Note: the PDK is modified. The flow below ran on IHP SG13G2 with a modified .lib file, in which the cells' delays, pin capacitances and power were randomly rescaled. The results are therefore not those of the original IHP SG13G2. The other PDK files (.lef, .gds, wire RC) are unchanged.

`config.mk`:
```
export PLATFORM = ihp-sg13g2
export DESIGN_NAME = ex_mem_stage
export DESIGN_NICKNAME = d
export VERILOG_FILES = /design/src/rtl/ex_mem_stage.sv
export SDC_FILE = /design/constraint.sdc
export NUM_CORES = 1
export LEC_CHECK = 0
export BUFFER_PORTS_ARGS = -buffer_cell sg13g2_buf_4
export CAP_MARGIN = 30
export CORE_MARGIN = 35
export CORE_UTILIZATION = 40
export DETAILED_ROUTE_END_ITERATION = 16
export LIB_FILES = /design/modified/sg13g2_stdcell_typ_1p20V_25C.lib
export PLACE_DENSITY = 0.77
export SYNTH_ARGS = -nofsm -noshare
export SYNTH_HDL_FRONTEND = slang
export SYNTH_SLANG_ARGS = --single-unit
```
`constraint.sdc`:
```
create_clock -name CLK -period 1.9 [get_ports CLK]
set_input_delay 0.285 -clock CLK [delete_from_list [all_inputs] [get_ports CLK]]
set_output_delay 0.285 -clock CLK [all_outputs]
set_load 0.02 [all_outputs]
```
`src/rtl/ex_mem_stage.sv`:
```
// ex_mem_stage: memory stage with the EX/MEM pipeline register built in.
// It latches EX results on each pipeline advance, drives the data-cache
// request until dhit, captures load data and raises mem_busy while an access
// is outstanding.
// Optional feature: define MEM_TIMEOUT_EN to build a REQ watchdog that sets
// the sticky mem_err flag after TIMEOUT_MAX cycles of waiting.
module ex_mem_stage #(
  parameter int WORD_W      = 32,
  parameter int TIMEOUT_MAX = 255
) (
  input  logic              CLK,
  input  logic              nRST,
  input  logic              ihit,
  input  logic              flush,
  input  logic [WORD_W-1:0] alu_in,
  input  logic [WORD_W-1:0] store_in,
  input  logic [WORD_W-1:0] next_pc_in,
  input  logic [WORD_W-1:0] instruction_in,
  input  logic              memRead_in,
  input  logic              memWrite_in,
  input  logic              memToReg_in,
  input  logic              RegWrite_in,
  input  logic              jal_in,
  input  logic              lui_in,
  input  logic              halt_in,
  input  logic [1:0]        RegDest_in,
  input  logic [4:0]        rd_in,
  input  logic [4:0]        rt_in,
  input  logic [15:0]       imm_in,
  input  logic              dhit,
  input  logic [WORD_W-1:0] dmemload,
  output logic              dmemREN,
  output logic              dmemWEN,
  output logic [WORD_W-1:0] dmemaddr,
  output logic [WORD_W-1:0] dmemstore,
  output logic [WORD_W-1:0] alu_out,
  output logic [WORD_W-1:0] dmemload_out,
  output logic [WORD_W-1:0] next_pc_out,
  output logic [WORD_W-1:0] instruction_out,
  output logic [15:0]       imm_out,
  output logic [4:0]        rd_out,
  output logic [4:0]        rt_out,
  output logic [1:0]        RegDest_out,
  output logic              memToReg_out,
  output logic              RegWrite_out,
  output logic              jal_out,
  output logic              lui_out,
  output logic              halt_out,
  output logic              mem_busy,
  output logic              mem_err
);

  typedef enum logic [1:0] {
    IDLE = 2'd0,
    REQ  = 2'd1,
    DONE = 2'd2
  } state_t;

  typedef struct packed {
    logic [WORD_W-1:0] alu;
    logic [WORD_W-1:0] store;
    logic [WORD_W-1:0] next_pc;
    logic [WORD_W-1:0] instr;
    logic              mem_read;
    logic              mem_write;
    logic              mem_to_reg;
    logic              reg_write;
    logic              jal;
    logic              lui;
    logic              halt;
    logic [1:0]        reg_dest;
    logic [4:0]        rd;
    logic [4:0]        rt;
    logic [15:0]       imm;
  } ex_fields_t;

  state_t            state_q, state_d;
  ex_fields_t        ex_q, ex_d;
  logic [WORD_W-1:0] load_q, load_d;
  logic              advance;

  // Next-state, latch load and load-data capture; ihit is ignored while an access is outstanding
  always_comb begin
    state_d = state_q;
    ex_d    = ex_q;
    load_d  = load_q;
    advance = ihit & (state_q != REQ);
    case (state_q)
      REQ: begin
        if (dhit) begin
          state_d = DONE;
          if (ex_q.mem_read) begin
            load_d = dmemload;
          end
        end
      end
      default: begin
        if (advance) begin
          state_d = ((memRead_in | memWrite_in) & ~halt_in & ~flush) ? REQ : IDLE;
          if (flush) begin
            ex_d      = '0;
            ex_d.halt = ex_q.halt;
          end else begin
            ex_d.alu        = alu_in;
            ex_d.store      = store_in;
            ex_d.next_pc    = next_pc_in;
            ex_d.instr      = instruction_in;
            ex_d.mem_read   = memRead_in;
            ex_d.mem_write  = memWrite_in;
            ex_d.mem_to_reg = memToReg_in;
            ex_d.reg_write  = RegWrite_in;
            ex_d.jal        = jal_in;
            ex_d.lui        = lui_in;
            ex_d.halt       = ex_q.halt | halt_in;
            ex_d.reg_dest   = RegDest_in;
            ex_d.rd         = rd_in;
            ex_d.rt         = rt_in;
            ex_d.imm        = imm_in;
          end
        end
      end
    endcase
  end

  // State, EX/MEM latch and captured load data; halt is sticky until reset
  always_ff @(posedge CLK or negedge nRST) begin
    if (!nRST) begin
      state_q <= IDLE;
      ex_q    <= '0;
      load_q  <= '0;
    end else begin
      state_q <= state_d;
      ex_q    <= ex_d;
      load_q  <= load_d;
    end
  end

  assign mem_busy  = (state_q == REQ);
  assign dmemREN   = mem_busy & ex_q.mem_read;
  assign dmemWEN   = mem_busy & ex_q.mem_write;
  assign dmemaddr  = {ex_q.alu[WORD_W-1:2], 2'b00};
  assign dmemstore = ex_q.store;

  assign alu_out         = ex_q.alu;
  assign dmemload_out    = load_q;
  assign next_pc_out     = ex_q.next_pc;
  assign instruction_out = ex_q.instr;
  assign imm_out         = ex_q.imm;
  assign rd_out          = ex_q.rd;
  assign rt_out          = ex_q.rt;
  assign RegDest_out     = ex_q.reg_dest;
  assign memToReg_out    = ex_q.mem_to_reg;
  assign RegWrite_out    = ex_q.reg_write;
  assign jal_out         = ex_q.jal;
  assign lui_out         = ex_q.lui;
  assign halt_out        = ex_q.halt;

`ifdef MEM_TIMEOUT_EN
  localparam logic [15:0] TMAX = 16'(TIMEOUT_MAX);

  logic [15:0] cnt_q, cnt_d;
  logic        err_q, err_d;

  // Watchdog: counts REQ cycles (saturating), restarts for each access, flags a stuck access
  always_comb begin
    cnt_d = cnt_q;
    err_d = err_q;
    if ((state_q != REQ) || dhit) begin
      cnt_d = '0;
    end else begin
      if (cnt_q != TMAX) begin
        cnt_d = cnt_q + 16'd1;
      end
      if (cnt_d == TMAX) begin
        err_d = 1'b1;
      end
    end
  end

  // Watchdog counter and sticky error flag
  always_ff @(posedge CLK or negedge nRST) begin
    if (!nRST) begin
      cnt_q <= '0;
      err_q <= 1'b0;
    end else begin
      cnt_q <= cnt_d;
      err_q <= err_d;
    end
  end

  assign mem_err = err_q;
`else
  logic unused_timeout;
  assign unused_timeout = (TIMEOUT_MAX != 0);
  assign mem_err        = 1'b0;
`endif

endmodule

```
`ihp-sg13g2_excerpts/config.mk`:
```
# Some lines of ihp-sg13g2/config.mk
# The design's config.mk overrides what is set with ?=.
export DONT_USE_CELLS += \
sg13g2_lgcp_1 \
sg13g2_sighold \
sg13g2_slgcp_1 \
sg13g2_dfrbp_2
export IO_PLACER_V ?= Metal2
export IO_PLACER_H ?= Metal3
export CORE_MARGIN ?= 17.5
export PLACE_DENSITY ?= 0.65
export MIN_ROUTING_LAYER    ?= Metal2
export MAX_ROUTING_LAYER    ?= Metal5
```
`ihp-sg13g2_excerpts/tech.lef`:
```
# Some lines of ihp-sg13g2/lef/sg13g2_tech.lef
LAYER Metal2
  TYPE ROUTING ;
  DIRECTION VERTICAL ;
  PITCH 0.48 ;
  WIDTH 0.20 ;
END Metal2
LAYER Metal3
  TYPE ROUTING ;
  DIRECTION HORIZONTAL ;
  PITCH 0.42 ;
  WIDTH 0.20 ;
END Metal3
LAYER Metal4
  TYPE ROUTING ;
  DIRECTION VERTICAL ;
  PITCH 0.48 ;
  WIDTH 0.20 ;
END Metal4
LAYER Metal5
  TYPE ROUTING ;
  DIRECTION HORIZONTAL ;
  PITCH 0.42 ;
  WIDTH 0.20 ;
END Metal5
# Some lines of ihp-sg13g2/lef/sg13g2_stdcell.lef
SITE CoreSite
  CLASS CORE ;
  SIZE 0.48 BY 3.78 ;
END CoreSite
```
`ihp-sg13g2_excerpts/setRC.tcl`:
```
# Some lines of ihp-sg13g2/setRC.tcl
# Resistance in kohm and capacitance in pF, per um of wire. Final timing uses extracted values instead.
set_layer_rc -layer Metal2 -resistance 2.53519E-03 -capacitance 1.69121E-04
set_layer_rc -layer Metal3 -resistance 1.54329E-03 -capacitance 1.82832E-04
set_layer_rc -layer Metal4 -resistance 6.31424E-04 -capacitance 1.66454E-04
set_layer_rc -layer Metal5 -resistance 6.84051E-04 -capacitance 8.57431E-05
set_wire_rc -signal -resistance 2.07259E-03 -capacitance 1.73072E-04
set_wire_rc -clock -resistance 2.48603E-03 -capacitance 1.44812E-04
```
`ihp-sg13g2_excerpts/modified/cells.lib`:
```
/* modified .lib (not the original values) */
/* Excerpt of the modified library that the flow read. It holds, for a selection of cell families,
   the type with the most instances after synthesis of run 1. Some cells of the worst setup path
   after synthesis of run 1 are included. Some of that path's arcs have their delay table, with only
   the index points near the path's slews and loads. Where several tables fit an arc's edges, the
   slowest sets its delay; tables that set no delay on this path are left out. Further tables are
   examples, with their first few index points only. Other cells, attributes and tables are omitted.
   */
/* /design/modified/sg13g2_stdcell_typ_1p20V_25C.lib (modified) */
library (sg13g2_stdcell_typ_1p20V_25C) {
  delay_model : table_lookup;
  capacitive_load_unit (1,pf);
  leakage_power_unit : "1pW";
  time_unit : "1ns";
  voltage_unit : "1V";
  nom_voltage : 1.2;
  power_lut_template (POWER_7x7ds1) {
    variable_1 : input_transition_time;
    variable_2 : total_output_net_capacitance;
  }
  lu_table_template (TIMING_DELAY_7x7ds1) {
    variable_1 : input_net_transition;
    variable_2 : total_output_net_capacitance;
  }
  power_lut_template (passive_POWER_7x1ds1) {
    variable_1 : input_transition_time;
  }
  cell (sg13g2_a21o_1) {
    area : 12.7008;
    cell_leakage_power : 170.96;
    pin (X) {
      direction : "output";
      function : "((A1*A2)+B1)";
      max_capacitance : 0.3;
      timing () {
        related_pin : "A1";
        timing_sense : positive_unate;
        timing_type : combinational;
        cell_rise (TIMING_DELAY_7x7ds1) {
          index_1 ("0.0186, 0.0966");
          index_2 ("0.001, 0.0234, 0.039");
          values ( \
            "0.0791533, 0.148431, 0.191564", \
            "0.11431, 0.18371, 0.226822" \
          );
        }
      }
    }
    pin (A1) {
      direction : "input";
      capacitance : 0.00296216;
      rise_capacitance : 0.00295388;
      fall_capacitance : 0.00297046;
    }
    pin (A2) {
      direction : "input";
      capacitance : 0.00306;
      rise_capacitance : 0.00310802;
      fall_capacitance : 0.00301198;
    }
    pin (B1) {
      direction : "input";
      capacitance : 0.00286848;
      rise_capacitance : 0.0029386;
      fall_capacitance : 0.00279837;
    }
  }
  cell (sg13g2_and2_1) {
    area : 9.072;
    cell_leakage_power : 130.73;
    pin (X) {
      direction : "output";
      function : "(A*B)";
      max_capacitance : 0.3;
      timing () {
        related_pin : "A";
        timing_sense : positive_unate;
        timing_type : combinational;
        cell_rise (TIMING_DELAY_7x7ds1) {
          index_1 ("0.0186, 0.0966");
          index_2 ("0.001, 0.0234, 0.039");
          values ( \
            "0.0424304, 0.0864525, 0.114422", \
            "0.0630318, 0.107677, 0.135598" \
          );
        }
      }
    }
    pin (A) {
      direction : "input";
      capacitance : 0.00277139;
      rise_capacitance : 0.00277336;
      fall_capacitance : 0.00276941;
    }
    pin (B) {
      direction : "input";
      capacitance : 0.00276437;
      rise_capacitance : 0.00282256;
      fall_capacitance : 0.00270619;
    }
  }
  cell (sg13g2_buf_1) {
    area : 7.2576;
    cell_leakage_power : 154.444;
    pin (X) {
      direction : "output";
      function : "A";
      max_capacitance : 0.3;
      internal_power () {
        related_pin : "A";
        rise_power (POWER_7x7ds1) {
          index_1 ("0.0186, 0.0966");
          index_2 ("0.001, 0.0234");
          values ( \
            "0.00445725, 0.00477705", \
            "0.00424558, 0.00450771" \
          );
        }
      }
    }
    pin (A) {
      direction : "input";
      capacitance : 0.00228602;
      rise_capacitance : 0.00231566;
      fall_capacitance : 0.00225639;
    }
  }
  cell (sg13g2_buf_16) {
    area : 45.36;
    pin (X) {
      direction : "output";
      function : "A";
      max_capacitance : 4.8;
      timing () {
        related_pin : "A";
        timing_sense : positive_unate;
        timing_type : combinational;
        cell_rise (TIMING_DELAY_7x7ds1) {
          index_1 ("0.0186, 0.0966");
          index_2 ("0.001, 0.3744, 0.624");
          values ( \
            "0.0481339, 0.11175, 0.149643", \
            "0.0805046, 0.145147, 0.18296" \
          );
        }
      }
    }
    pin (A) {
      direction : "input";
      capacitance : 0.0172204;
      rise_capacitance : 0.0175092;
      fall_capacitance : 0.0169316;
    }
  }
  cell (sg13g2_dfrbpq_1) {
    area : 48.9888;
    cell_leakage_power : 372.677;
    pin (Q) {
      direction : "output";
      function : "IQ";
      max_capacitance : 0.3;
      timing () {
        related_pin : "CLK";
        timing_sense : non_unate;
        timing_type : rising_edge;
        cell_rise (TIMING_DELAY_7x7ds1) {
          index_1 ("0.0186, 0.0966");
          index_2 ("0.001, 0.0234");
          values ( \
            "0.090661, 0.128502", \
            "0.112452, 0.150627" \
          );
        }
      }
    }
    pin (CLK) {
      direction : "input";
      capacitance : 0.00268659;
      rise_capacitance : 0.00288027;
      fall_capacitance : 0.00246063;
      internal_power () {
        rise_power (passive_POWER_7x1ds1) {
          index_1 ("0.0186, 0.0966");
          values ( \
            "0.0109363, 0.0105539" \
          );
        }
      }
    }
    pin (D) {
      direction : "input";
      capacitance : 0.00137703;
      rise_capacitance : 0.00136724;
      fall_capacitance : 0.00138683;
    }
    pin (RESET_B) {
      direction : "input";
      capacitance : 0.00493406;
      rise_capacitance : 0.00494369;
      fall_capacitance : 0.00492603;
    }
    ff (IQ,IQN) {
      clear : "RESET_B'";
      clocked_on : "CLK";
      next_state : "D";
    }
  }
  cell (sg13g2_inv_1) {
    area : 5.4432;
    cell_leakage_power : 69.3035;
    pin (Y) {
      direction : "output";
      function : "!(A)";
      max_capacitance : 0.3;
      timing () {
        related_pin : "A";
        timing_sense : negative_unate;
        timing_type : combinational;
        cell_rise (TIMING_DELAY_7x7ds1) {
          index_1 ("0.0186, 0.0966, 0.174");
          index_2 ("0.001, 0.0234, 0.039");
          values ( \
            "0.0131614, 0.054334, 0.0820077", \
            "0.0254934, 0.0815226, 0.110299", \
            "0.031654, 0.103059, 0.135192" \
          );
        }
      }
    }
    pin (A) {
      direction : "input";
      capacitance : 0.0031542;
      rise_capacitance : 0.00321112;
      fall_capacitance : 0.00309728;
    }
  }
  cell (sg13g2_mux2_1) {
    area : 18.144;
    cell_leakage_power : 270.973;
    pin (X) {
      direction : "output";
      function : "(!S*A0)+(S*A1)";
      max_capacitance : 0.3;
      timing () {
        related_pin : "S";
        timing_sense : negative_unate;
        timing_type : combinational;
        when : "(A0 * !A1)";
        cell_fall (TIMING_DELAY_7x7ds1) {
          index_1 ("0.0186, 0.0966");
          index_2 ("0.001, 0.0234");
          values ( \
            "0.134449, 0.198543", \
            "0.166832, 0.230857" \
          );
        }
      }
      internal_power () {
        related_pin : "S";
        rise_power (POWER_7x7ds1) {
          index_1 ("0.0186, 0.0966, 0.174");
          index_2 ("0.001, 0.0234, 0.039");
          values ( \
            "0.00644451, 0.00671473, 0.00673426", \
            "0.00637966, 0.00663618, 0.00667764", \
            "0.0063575, 0.00656376, 0.00660749" \
          );
        }
      }
    }
    pin (A0) {
      direction : "input";
      capacitance : 0.00222444;
      rise_capacitance : 0.00225841;
      fall_capacitance : 0.00219046;
    }
    pin (A1) {
      direction : "input";
      capacitance : 0.00230769;
      rise_capacitance : 0.00234152;
      fall_capacitance : 0.00227386;
    }
    pin (S) {
      direction : "input";
      capacitance : 0.00404025;
      rise_capacitance : 0.00407727;
      fall_capacitance : 0.00400322;
    }
  }
  cell (sg13g2_nand2_1) {
    area : 7.2576;
    cell_leakage_power : 80.4331;
    pin (Y) {
      direction : "output";
      function : "!(A*B)";
      max_capacitance : 0.3;
    }
    pin (A) {
      direction : "input";
      capacitance : 0.00323224;
      rise_capacitance : 0.00327896;
      fall_capacitance : 0.00318553;
    }
    pin (B) {
      direction : "input";
      capacitance : 0.00333549;
      rise_capacitance : 0.00346755;
      fall_capacitance : 0.00320342;
    }
  }
  cell (sg13g2_nand2b_2) {
    area : 14.5152;
    pin (Y) {
      direction : "output";
      function : "!(!A_N*B)";
      max_capacitance : 0.6;
      timing () {
        related_pin : "A_N";
        timing_sense : positive_unate;
        timing_type : combinational;
        cell_rise (TIMING_DELAY_7x7ds1) {
          index_1 ("0.0186, 0.0966, 0.174");
          index_2 ("0.001, 0.0468");
          values ( \
            "0.0631474, 0.126694", \
            "0.099802, 0.163933", \
            "0.124566, 0.18975" \
          );
        }
      }
    }
    pin (A_N) {
      direction : "input";
      capacitance : 0.00246364;
      rise_capacitance : 0.00249994;
      fall_capacitance : 0.00242735;
    }
    pin (B) {
      direction : "input";
      capacitance : 0.00628954;
      rise_capacitance : 0.00639339;
      fall_capacitance : 0.00618569;
    }
  }
  cell (sg13g2_nor2b_1) {
    area : 9.072;
    cell_leakage_power : 132.863;
    pin (Y) {
      direction : "output";
      function : "!(A+!B_N)";
      max_capacitance : 0.3;
    }
    pin (A) {
      direction : "input";
      capacitance : 0.00304042;
      rise_capacitance : 0.00311728;
      fall_capacitance : 0.00296356;
    }
    pin (B_N) {
      direction : "input";
      capacitance : 0.00235657;
      rise_capacitance : 0.00238798;
      fall_capacitance : 0.00232517;
    }
  }
  cell (sg13g2_nor2b_2) {
    area : 12.7008;
    pin (Y) {
      direction : "output";
      function : "!(A+!B_N)";
      max_capacitance : 0.6;
      timing () {
        related_pin : "B_N";
        timing_sense : positive_unate;
        timing_type : combinational;
        cell_rise (TIMING_DELAY_7x7ds1) {
          index_1 ("0.0186, 0.0966");
          index_2 ("0.001, 0.0468");
          values ( \
            "0.0769862, 0.209702", \
            "0.114252, 0.247084" \
          );
        }
      }
    }
    pin (A) {
      direction : "input";
      capacitance : 0.00589852;
      rise_capacitance : 0.0060611;
      fall_capacitance : 0.00573594;
    }
    pin (B_N) {
      direction : "input";
      capacitance : 0.00278769;
      rise_capacitance : 0.00283402;
      fall_capacitance : 0.00274136;
    }
  }
  cell (sg13g2_o21ai_1) {
    area : 9.072;
    cell_leakage_power : 106.378;
    pin (Y) {
      direction : "output";
      function : "!((A1+A2)*B1)";
      max_capacitance : 0.3;
      timing () {
        related_pin : "A1";
        timing_sense : negative_unate;
        timing_type : combinational;
        cell_rise (TIMING_DELAY_7x7ds1) {
          index_1 ("0.0186, 0.0966, 0.174");
          index_2 ("0.001, 0.0234, 0.039");
          values ( \
            "0.0447838, 0.14983, 0.221759", \
            "0.0638834, 0.171541, 0.24366", \
            "0.0763023, 0.190123, 0.262505" \
          );
        }
      }
    }
    pin (A1) {
      direction : "input";
      capacitance : 0.00300068;
      rise_capacitance : 0.00308312;
      fall_capacitance : 0.00291824;
    }
    pin (A2) {
      direction : "input";
      capacitance : 0.00297313;
      rise_capacitance : 0.00313951;
      fall_capacitance : 0.00280676;
    }
    pin (B1) {
      direction : "input";
      capacitance : 0.00285657;
      rise_capacitance : 0.00293666;
      fall_capacitance : 0.00277648;
    }
  }
  cell (sg13g2_or2_1) {
    area : 9.072;
    cell_leakage_power : 141.321;
    pin (X) {
      direction : "output";
      function : "(A+B)";
      max_capacitance : 0.3;
      timing () {
        related_pin : "A";
        timing_sense : positive_unate;
        timing_type : combinational;
        cell_rise (TIMING_DELAY_7x7ds1) {
          index_1 ("0.0186, 0.0966");
          index_2 ("0.001, 0.0234");
          values ( \
            "0.0479117, 0.10399", \
            "0.0795008, 0.136024" \
          );
        }
      }
    }
    pin (A) {
      direction : "input";
      capacitance : 0.00259219;
      rise_capacitance : 0.00258227;
      fall_capacitance : 0.0026021;
    }
    pin (B) {
      direction : "input";
      capacitance : 0.00241198;
      rise_capacitance : 0.00246641;
      fall_capacitance : 0.00235753;
    }
  }
  cell (sg13g2_tielo) {
    area : 7.2576;
    cell_leakage_power : 45.1214;
    pin (L_LO) {
      direction : "output";
      function : "0";
    }
  }
}
```
The following results are with the modified .lib, not the original.
* Cells and area after synthesis of run 1, for the excerpt's cell types
** Instances and area
- buf_1 :: count 206, area 1495.1 um2
- dfrbpq_1 :: count 197, area 9650.8 um2
- mux2_1 :: count 191, area 3465.5 um2
- nor2b_1 :: count 163, area 1478.7 um2
- buf_16 :: count 9, area 408.2 um2
- and2_1 :: count 2, area 18.1 um2
- nand2_1 :: count 2, area 14.5 um2
- nand2b_2 :: count 1, area 14.5 um2
- a21o_1 :: count 1, area 12.7 um2
- nor2b_2 :: count 1, area 12.7 um2
- o21ai_1 :: count 1, area 9.1 um2
- or2_1 :: count 1, area 9.1 um2
- tielo :: count 1, area 7.3 um2
- inv_1 :: count 1, area 5.4 um2
- types not in the excerpt (8) :: count 24, area 442.7 um2
- total :: count 801, area 17044.4 um2

* Worst setup path after synthesis of run 1, arc by arc
Ideal clock, no wire load.
** Start of the path
- Path kind :: flip-flop to flip-flop
- Launch clock arrival :: 0.0000 ns
** Arc by arc
- dfrbpq_1 :: arc CLK to Q, edges rise to rise, input slew 0.0000 ns, output load 0.0061 pF, cell delay 0.0941 ns, arrival at the output 0.0941 ns
- nor2b_2 :: arc B_N to Y, edges rise to rise, input slew 0.0213 ns, output load 0.0088 pF, cell delay 0.1009 ns, arrival at the output 0.1950 ns
- buf_8 :: arc A to X, edges rise to rise, input slew 0.0539 ns, output load 0.0375 pF, cell delay 0.0751 ns, arrival at the output 0.2701 ns
- nand2b_2 :: arc A_N to Y, edges rise to rise, input slew 0.0288 ns, output load 0.0175 pF, cell delay 0.0909 ns, arrival at the output 0.3610 ns
- buf_16 :: arc A to X, edges rise to rise, input slew 0.0495 ns, output load 0.0967 pF, cell delay 0.0774 ns, arrival at the output 0.4383 ns
- buf_16 :: arc A to X, edges rise to rise, input slew 0.0335 ns, output load 0.1348 pF, cell delay 0.0772 ns, arrival at the output 0.5155 ns
- buf_16 :: arc A to X, edges rise to rise, input slew 0.0409 ns, output load 0.0408 pF, cell delay 0.0642 ns, arrival at the output 0.5797 ns
- mux2_1 :: arc S to X, edges rise to fall, input slew 0.0216 ns, output load 0.0014 pF, cell delay 0.1368 ns, arrival at the output 0.7165 ns
** At the end point
- Arrival :: 0.7165 ns
- Required time :: 1.8296 ns
- Setup slack :: 1.1132 ns

The following results are with the modified .lib, not the original.
==> flow_metrics.env, run 1 <==
export IMPL_status="finished, violations left"
export IMPL_violations="fanout limit"
export IMPL_track_usage_pct=7.902
export IMPL_rsz0062_at_grt="no"
export IMPL_yosysWarnings=1
export IMPL_slew_viol_final=0
export IMPL_fillers=2059
export IMPL_drc=0
export IMPL_drive_gt1_share_pct=43.19
export IMPL_numCtsBuffers=49
export IMPL_finalSetupViolations=0
export IMPL_rows=53
export IMPL_fin_crit_sh_pct=59.03
export IMPL_grt_max_degree=17
export IMPL_path_cells="nor2b_2, nand2b_2, buf_8, buf_2, buf_1, mux2_1"
export IMPL_peakVddDrop_v=0.008453
export IMPL_worst_slew_pin_slew_ps=195.9
export IMPL_dp_final_hpwl_um=40650
export IMPL_fp_dieH_um=276.4
export IMPL_period_minus_slack_ps=1122
export IMPL_critPathCaptureType="flop"
export IMPL_postCtsSetupBuffers=0
export IMPL_startpoint_type="flop"
export IMPL_yosysTopAreaCellShare_pct=56.62
export IMPL_gr_total_overflow=0
export IMPL_ys_seq_elements=197
export IMPL_synth_cell_type_count=22
export IMPL_slew_headroom_pct=92.19
export IMPL_worstPathArrival_ps=1370
export IMPL_drv_fanout=1
export IMPL_drt_pass1_iterations=4
export IMPL_fmax_ghz=0.8915
export IMPL_synth_area_per_cell_um2=21.28
export IMPL_cts_buffer_depth=3
export IMPL_crit_family="buffers and inverters"
export IMPL_wl_per_cell_um=41.14
export IMPL_via_count=6211
export IMPL_area_delta_synth_final_pct=36.52
export IMPL_initialDrtViolationCount=224
export IMPL_ios=429
export IMPL_final_util_pct=56.41
export IMPL_clk_pin_slew_worst_paths_ps=30
export IMPL_grt_first_pass_wirelength_um=64400
export IMPL_hold_violations=0
export IMPL_via_per_inst=5.420
export IMPL_grt_pass1_vias=6947
export IMPL_fin_nets=1343
export IMPL_wirelength_um=47150
export IMPL_min_path_type="in -> reg"
export IMPL_hold_ws_ps=110.5
export IMPL_placed_area_mm2=0.02172
export IMPL_cts_sinks=197
export IMPL_tritoncts="built"
export IMPL_metal4WireLength_um=362
export IMPL_antenna_found_initial=0
export IMPL_yosysTopAreaCell="dfrbpq_1"
export IMPL_n_tap_cell=0
export IMPL_n_antenna_cell=0
export IMPL_top_layer="Metal4"
export IMPL_route_metal3_wl_um=24110
export IMPL_clk_latency_ps=320
export IMPL_multi_input_area_mm2=0.005144
export IMPL_start_util_pct=41.32
export IMPL_cts_resized=0
export IMPL_final_cell_area_mm2=0.02327
export IMPL_crit_type="reg -> reg"
export IMPL_h_tree_depth=5
export IMPL_ys_flop_type="dfrbpq_1"
export IMPL_root_buffer="buf_8"
export IMPL_p_per_area_mw_per_mm2=677.0
export IMPL_drv_cap=0
export IMPL_ys_top_cells_by_area="dfrbpq_1, mux2_1, buf_1, nor2b_1, buf_16"
export IMPL_ant_nets=0
export IMPL_tns_ps=0
export IMPL_hold_buffers=0
export IMPL_io_buffers=425
export IMPL_critPathRequiredTime_ps=2150
export IMPL_die_area_mm2=0.07641
export IMPL_core_area_mm2=0.04125
export IMPL_leakage_nw=1208
export IMPL_worst_path_buf_inv=3
export IMPL_synthesis_area_mm2=0.01704
export IMPL_die_w_um=276.4
export IMPL_crit_slowest_cell="mux2_1"
export IMPL_regArea_mm2=0.009651
export IMPL_max_stage_delay_ps=200
export IMPL_gp_congestion=0.6190
export IMPL_metal2_length_um=22670
export IMPL_synth_seq_area_share_pct=56.62
export IMPL_power_mw=15.75
export IMPL_postSynthCellCount=801
export IMPL_finClkSkew_ps=25.75
export IMPL_path_max_fanout=8
final timing paths:
path                            start            to  slack, ps  cells past startpoint
max                        state_q[0]     rt_out[2]        780                      6
max reg2reg                state_q[0]     rt_out[2]        780                      6
max in group asynchronous        nRST   imm_out[11]       1160                      4
min reg2reg                  halt_out      halt_out        170                      2
min                              dhit    state_q[0]        110                      2
min in group asynchronous        nRST  dmemstore[4]        130                      1
per-layer routing:
layer / vias up / track usage [%]
Metal2: 2904 / 16.98
Metal4: 0 / 0.1496
Metal5: - / 0
Metal1: 3281 / -
Metal3: 26 / 14.65
layout by cell type (no fill, tap or decap):
cell      instances
buf_4           426
dfrbpq_1        197
mux2_1          191
nor2b_1         163
buf_1            84
buf_8            34
buf_16           16
buf_2            14
mux2_2            3
tielo             3
and2_1            2
nand2_1           2
nor2b_2           1
nand2b_2          1
or2_1             1
nor2_1            1
nand3_1           1
a22oi_1           1
and3_1            1
a21o_1            1
nand2b_1          1
inv_1             1
o21ai_1           1
synthesized netlist by cell type (all sizes together), types with 2 or more instances:
cell type	count
mux2	194
dfrbpq	197
buf	231
nor2b	164
nand2b	2
and2	2
nand2	2
worst reg2reg max path, stage by stage (launching register included):
cell and delay, ps:
dfrbpq_1 100, nor2b_2 160, nand2b_2 180, buf_8 110, buf_2 120, buf_1 180, mux2_1 200
metrics by stage:
step	std cells	worst slack, ps
2_1_floorplan	803	1113
3_3_place_gp	1092	783.1
3_5_place_dp	1092	749.4
4_1_cts	1146	752.3
5_1_grt	1146	596.1
6_report	1146	778.3
final cells by class:
type	instances	area share (%)
Multi-Input combinational cell	371	22.11
Clock buffer	54	6.659
Inverter	1	0.02339
Tie cell	3	0.09357
Sequential cell	197	41.47
Timing Repair Buffer	520	29.65
flip-flops by register name, indices dropped and copies added, names as in the netlist:
signal           flops
halt_out             1
rd_out               5
RegWrite_out         1
dmemload_out        32
instruction_out     32
state_q              2
jal_out              1
next_pc_out         32
rt_out               5
dmemstore           32
memToReg_out         1
imm_out             16
ex_q                 2
RegDest_out          2
lui_out              1
alu_out             32
cells by family (layout without fill, tap and decap cells):
group	after synthesis	after routing	synth area share (%)
compound gates	3	3	0.1914
buf+inv	232	575	13.16
flops	197	197	56.62
mux	194	194	20.68
other cells	1	3	0.04258
simple gates	174	174	9.304
power breakdown:
group	switching, mW	total, mW	internal, mW
Combinational	2.24	4.42	2.18
Clock	1.24	3.23	1.99
Sequential	0.568	8.11	7.54
No activity file was read; power rests on OpenSTA's default activity.
==> run 2, diff against run 1 <==
--- a/config.mk
+++ b/config.mk
@@ -5,13 +5,14 @@
 export SDC_FILE = /design/constraint.sdc
 export NUM_CORES = 1
 export LEC_CHECK = 0
+export ABC_AREA = 1
 export BUFFER_PORTS_ARGS = -buffer_cell sg13g2_buf_4
 export CAP_MARGIN = 30
 export CORE_MARGIN = 35
 export CORE_UTILIZATION = 40
 export DETAILED_ROUTE_END_ITERATION = 16
 export LIB_FILES = /design/modified/sg13g2_stdcell_typ_1p20V_25C.lib
-export PLACE_DENSITY = 0.77
+export PLACE_DENSITY = 0.81
 export SYNTH_ARGS = -nofsm -noshare
 export SYNTH_HDL_FRONTEND = slang
 export SYNTH_SLANG_ARGS = --single-unit
==> constraint.sdc (replaced) <==
create_clock -name CLK -period 1 [get_ports CLK]
set_input_delay 0.15 -clock CLK [delete_from_list [all_inputs] [get_ports CLK]]
set_output_delay 0.15 -clock CLK [all_outputs]
set_load 0.02 [all_outputs]
The following results are with the modified .lib, not the original.
==> flow_metrics.env, run 2 <==
export IMPL_p_comb_share_pct=21.2
export IMPL_antenna_found_initial=0
export IMPL_crit_type="in -> reg"
export IMPL_dp_final_hpwl_um=42380
export IMPL_path_cells="dlygate4sd3_1, buf_4, nand3_1, buf_1, buf_1, buf_2, o21ai_1"
export IMPL_tritoncts="built"
export IMPL_drc=0
export IMPL_yosysTopAreaCell="dfrbpq_1"
export IMPL_slew_viol_final=0
export IMPL_dpl_cell_count=1351
export IMPL_multi_input_area_mm2=0.003382
export IMPL_placed_area_mm2=0.02139
export IMPL_critPathRequiredTime_ps=1230
export IMPL_tns_ps=0
export IMPL_synthesis_area_mm2=0.01619
export IMPL_drt_pass1_iterations=5
export IMPL_crit_slowest_cell="dlygate4sd3_1"
export IMPL_fp_dieH_um=271.2
export IMPL_yosysWarnings=1
export IMPL_final_util_pct=66.30
export IMPL_ys_flop_type="dfrbpq_1"
export IMPL_ys_top_cells_by_area="dfrbpq_1, o21ai_1, buf_1, nand2_1, inv_1"
export IMPL_synth_most_common_cell="o21ai_1"
export IMPL_finalNonFillerCells=1606
export IMPL_synth_seq_area_share_pct=59.62
export IMPL_layout_commonest_cell="buf_4"
export IMPL_grt_max_degree=17
export IMPL_clkPwrFrac_pct=25.4
export IMPL_io_buffers=425
export IMPL_start_util_pct=40.94
export IMPL_numCtsBuffers=49
export IMPL_min_path_type="in -> reg"
export IMPL_rsz0062_at_grt="no"
export IMPL_violations="fanout limit"
export IMPL_area_delta_synth_final_pct=61.93
export IMPL_peakVddDrop_v=0.01146
export IMPL_finalSetupViolations=0
export IMPL_switching_share_pct=24.75
export IMPL_fmax_ghz=1.036
export IMPL_track_usage_pct=10.21
export IMPL_worstPathArrival_ps=1200
export IMPL_regArea_mm2=0.009651
export IMPL_yosysTopAreaCellShare_pct=59.62
export IMPL_synth_cell_type_count=15
export IMPL_grt_pass1_vias=9010
export IMPL_die_w_um=271.2
export IMPL_worst_path_buf_inv=5
export IMPL_synth_area_per_cell_um2=15.55
export IMPL_final_cell_area_mm2=0.02621
export IMPL_synth_commonest_cells="o21ai_1, inv_1, dfrbpq_1"
export IMPL_gp_congestion=0.6220
export IMPL_ys_seq_elements=197
export IMPL_clk_pin_slew_worst_paths_ps=30
export IMPL_finClkSkew_ps=7.377
export IMPL_startpoint_type="primary input"
export IMPL_fin_nets=1803
export IMPL_p_seq_share_pct=53.3
export IMPL_power_mw=24.76
export IMPL_switching_power_mw=6.127
export IMPL_cts_sinks=197
export IMPL_crit_family="buffers and inverters"
export IMPL_die_area_mm2=0.07353
export IMPL_via_per_inst=5.618
export IMPL_status="finished, violations left"
export IMPL_grt_first_pass_wirelength_um=81350
export IMPL_clk_latency_ps=310
export IMPL_wirelength_um=59260
export IMPL_slew_headroom_pct=91.55
export IMPL_p_per_area_mw_per_mm2=944.6
export IMPL_period_minus_slack_ps=964.9
export IMPL_fin_crit_sh_pct=96.49
export IMPL_h_tree_depth=5
export IMPL_ios=429
export IMPL_fillers=1629
export IMPL_drive_gt1_share_pct=32.32
export IMPL_n_tap_cell=0
export IMPL_worst_slew_pin_slew_ps=211.8
export IMPL_via_count=9022
export IMPL_ant_nets=0
export IMPL_leakage_nw=1095
export IMPL_drv_cap=0
export IMPL_root_buffer="buf_8"
export IMPL_critPathCaptureType="flop"
export IMPL_core_area_mm2=0.03953
export IMPL_max_stage_delay_ps=320
export IMPL_gr_total_overflow=0
export IMPL_path_max_fanout=8
export IMPL_cts_buffer_depth=3
export IMPL_n_antenna_cell=0
export IMPL_p_int_mw=18.63
export IMPL_postSynthCellCount=1041
export IMPL_hold_violations=0
export IMPL_rows=52
export IMPL_path_common_cell="buf_1"
export IMPL_final_cell_mix="buf_4, o21ai_1, inv_1"
export IMPL_initialDrtViolationCount=595
export IMPL_drv_fanout=1
export IMPL_wl_per_cell_um=36.90
-- run 2: changes by cell type after synthesis, moves of 2 or more --
cell and delta:
buf_8 +2, inv_1 +200, o21ai_1 +232, nand3_1 +2, buf_2 +19, nor2b_1 -162, buf_4 +6, mux2_2 -3
buf_1 -13, and2_1 -2, nand2_1 +162, buf_16 -9, nand2_2 +2, mux2_1 -191
-- run 2: worst paths after layout --
path,from,slack (ps),endpoint,depth (start not counted)
worst max-delay path,ihit,40,instruction_out[5],7
worst min-delay path,dhit,30,state_q[0],5
worst max register to register,state_q[1],60,instruction_out[5],7
worst min register to register,halt_out,160,halt_out,2
max in group asynchronous,nRST,640,dmemload_out[20],4
min in group asynchronous,nRST,60,alu_out[18],2
-- run 2: metal layers --
metal,global-route usage [%],vias to the layer above,wire (um)
Metal5,0,-,50
Metal4,0.4931,3,2826
Metal3,14.20,348,23480
Metal2,27.57,4398,32900
Metal1,-,4273,-
-- run 2: power by group through the flow --
stage	Clock, mW	Sequential, mW	Combinational [mW]
final	6.30	13.2	5.26
after global routing	6.67	13.3	5.61
after global placement	0	13.2	4.59
after CTS	6.29	13.2	5.16
after floorplan	0	13.3	1.98
after detailed placement	0	13.2	4.70
-- run 2: tightest hold or removal path, stage by stage --
cell and delay [ps]:
buf_4 60, inv_1 20, o21ai_1 40, inv_1 20, o21ai_1 30
-- run 2: kinds of logic (layout without fill, tap and decap cells) --
kind of cell,Yosys count,count (layout),synth area share [%]
buffers and inverters,438,1001,19.44
AOI/OAI and AO/OA,233,233,13.06
DFF,197,197,59.62
and+or+nand+nor,172,172,7.835
other,1,3,0.04484
-- run 2: area by class of cell --
type,instances,share of cell area [%]
inverters,202,4.216
flip-flops and latches,197,36.82
repair buffers,745,40.07
multi-input cells,405,12.90
clock buffers,54,5.912
tie cells,3,0.08307
-- run 2: per-stage QoR --
stage	hold WS [ps]	setup slack, ps
after detailed placement	159.3	89.28
after global routing	6.723	4.542
after global placement	156.9	141.7
after floorplan	163.2	350.5
final	30.60	35.08
after CTS	2.668	53.50
-- run 2: timing repair --
item	CTS	global route
setup endpoints to repair	0	4
hold buffers	199	0
endpoints found under the hold margin	196	0
gates resized for setup	0	2
setup buffers	0	2
==> run 3, diff against run 2 <==
--- a/config.mk
+++ b/config.mk
@@ -6,13 +6,13 @@
 export NUM_CORES = 1
 export LEC_CHECK = 0
 export ABC_AREA = 1
-export BUFFER_PORTS_ARGS = -buffer_cell sg13g2_buf_4
+export BUFFER_PORTS_ARGS = -buffer_cell sg13g2_buf_2
 export CAP_MARGIN = 30
 export CORE_MARGIN = 35
 export CORE_UTILIZATION = 40
 export DETAILED_ROUTE_END_ITERATION = 16
 export LIB_FILES = /design/modified/sg13g2_stdcell_typ_1p20V_25C.lib
-export PLACE_DENSITY = 0.81
+export PLACE_DENSITY = 0.78
 export SYNTH_ARGS = -nofsm -noshare
 export SYNTH_HDL_FRONTEND = slang
 export SYNTH_SLANG_ARGS = --single-unit
The following results are with the modified .lib, not the original.
==> flow_metrics.env, run 3 (synthesis results as in run 2) <==
export IMPL_status="finished, violations left"
export IMPL_violations="fanout limit"
export IMPL_hold_violations=0
export IMPL_power_mw=23.85
export IMPL_area_delta_synth_final_pct=48.39
export IMPL_via_per_inst=5.545
export IMPL_rsz0062_at_grt="no"
export IMPL_fmax_ghz=1.135
export IMPL_cts_sinks=197
export IMPL_initialDrtViolationCount=597
export IMPL_die_area_mm2=0.07353
export IMPL_io_buffers=425
export IMPL_worstPathArrival_ps=1120
export IMPL_drc=0
export IMPL_ant_nets=0
export IMPL_core_area_mm2=0.03953
export IMPL_final_cell_area_mm2=0.02402
export IMPL_r2r_start="state_q[0]"
export IMPL_cts_buffer_depth=3
export IMPL_cts_resized=0
export IMPL_drv_cap=0
export IMPL_cp_startpoint="ihit"
export IMPL_busiest_layer="Metal2"
export IMPL_rr_worst_depth=7
export IMPL_min_path_type="in -> reg"
export IMPL_ios=429
export IMPL_dp_final_hpwl_um=40400
export IMPL_worst_slew_pin_slew_ps=213.2
export IMPL_startpoint_type="primary input"
export IMPL_start_util_pct=40.94
export IMPL_r2r_end="imm_out[8]"
export IMPL_slew_viol_final=0
export IMPL_grt_first_pass_wirelength_um=76640
export IMPL_grt_max_degree=17
export IMPL_metal4WireLength_um=3115
export IMPL_h_tree_depth=5
export IMPL_peakVddDrop_v=0.02317
export IMPL_reg2reg_slack_ps=130
export IMPL_antenna_found_initial=1
export IMPL_fp_dieH_um=271.2
export IMPL_use_metal4_pct=0.5859
export IMPL_via_count=8939
export IMPL_placed_area_mm2=0.01923
export IMPL_route_metal3_wl_um=22030
export IMPL_tritoncts="built"
export IMPL_slew_headroom_pct=91.50
export IMPL_critPathRequiredTime_ps=1240
export IMPL_drt_pass1_iterations=4
export IMPL_tns_ps=0
export IMPL_metal2_length_um=30840
export IMPL_drv_fanout=1
export IMPL_wirelength_um=55980
export IMPL_clk_latency_ps=310
export IMPL_final_cell_mix="buf_2, o21ai_1, inv_1"
export IMPL_critPathCaptureType="flop"
export IMPL_rows=52
export IMPL_numCtsBuffers=49
export IMPL_finClkSkew_ps=4.564
export IMPL_finalNonFillerCells=1612
export IMPL_period_minus_slack_ps=880.9
export IMPL_dpl_cell_count=1359
export IMPL_fin_crit_sh_pct=88.09
export IMPL_finalSetupViolations=0
export IMPL_grt_pass1_vias=8956
export IMPL_drive_gt1_share_pct=32.96
export IMPL_gp_congestion=0.6250
export IMPL_use_metal2_pct=25.63
export IMPL_layout_commonest_cell="buf_2"
export IMPL_track_usage_pct=9.577
export IMPL_hold_buffers=198
export IMPL_leakage_nw=1104
export IMPL_crit_path_end="imm_out[8]"
export IMPL_fin_nets=1808
export IMPL_clk_pin_slew_worst_paths_ps=20
export IMPL_path_max_fanout=8
export IMPL_postCtsSetupBuffers=0
export IMPL_use_metal3_pct=13.41
export IMPL_n_tap_cell=0
export IMPL_gr_total_overflow=0
export IMPL_root_buffer="buf_8"
export IMPL_wl_per_cell_um=34.73
export IMPL_crit_type="in -> reg"
export IMPL_die_w_um=271.2
export IMPL_p_per_area_mw_per_mm2=992.8
run 3: metrics by stage:
step / setup WS [ps] / hold WS [ps] / util [%]
final: 119.1 / 27.74 / 60.76
after CTS: 106.4 / 17.70 / 60.74
after global placement: 150.4 / 153.7 / 48.65
after global routing: 13.61 / 16.04 / 60.76
after detailed placement: 113.0 / 158.4 / 48.65
after floorplan: 350.5 / 163.2 / -
run 3: where the power goes:
part	internal, mW	switching (mW)
clock network	3.77	2.44
logic	1.71	2.81
registers	12.5	0.591
total	18.0	5.84
run 3: how the worst min path moves through the flow:
stage,to,from,depth (start not counted)
after floorplan,alu_out[0],alu_out[0],2
after global placement,halt_out,halt_out,2
after detailed placement,halt_out,halt_out,2
after CTS,state_q[1],dhit,3
after global routing,state_q[1],dhit,3
final,state_q[1],dhit,3
run 3: final cells by class:
cell class	count	area (um2)
Antenna cell	1	5.443
Clock buffer	54	1550
Fill cell	1823	15510
Inverter	202	1105
Multi-Input combinational cell	405	3382
Sequential cell	197	9651
Tie cell	3	21.77
Timing Repair Buffer	750	8305
run 3: per-layer routing:
metal   share of wire [%]  up-vias
Metal1                  -     4279
Metal2                 55     4305
Metal3                 39      355
Metal4                5.6        0
Metal5                  0        -
run 3: worst max-delay path, cell delays in order:
cell	delay, ps
dlygate4sd3_1	330
buf_2	80
o21ai_1	90
buf_8	120
buf_2	120
buf_2	130
nand2_1	70
o21ai_1	30
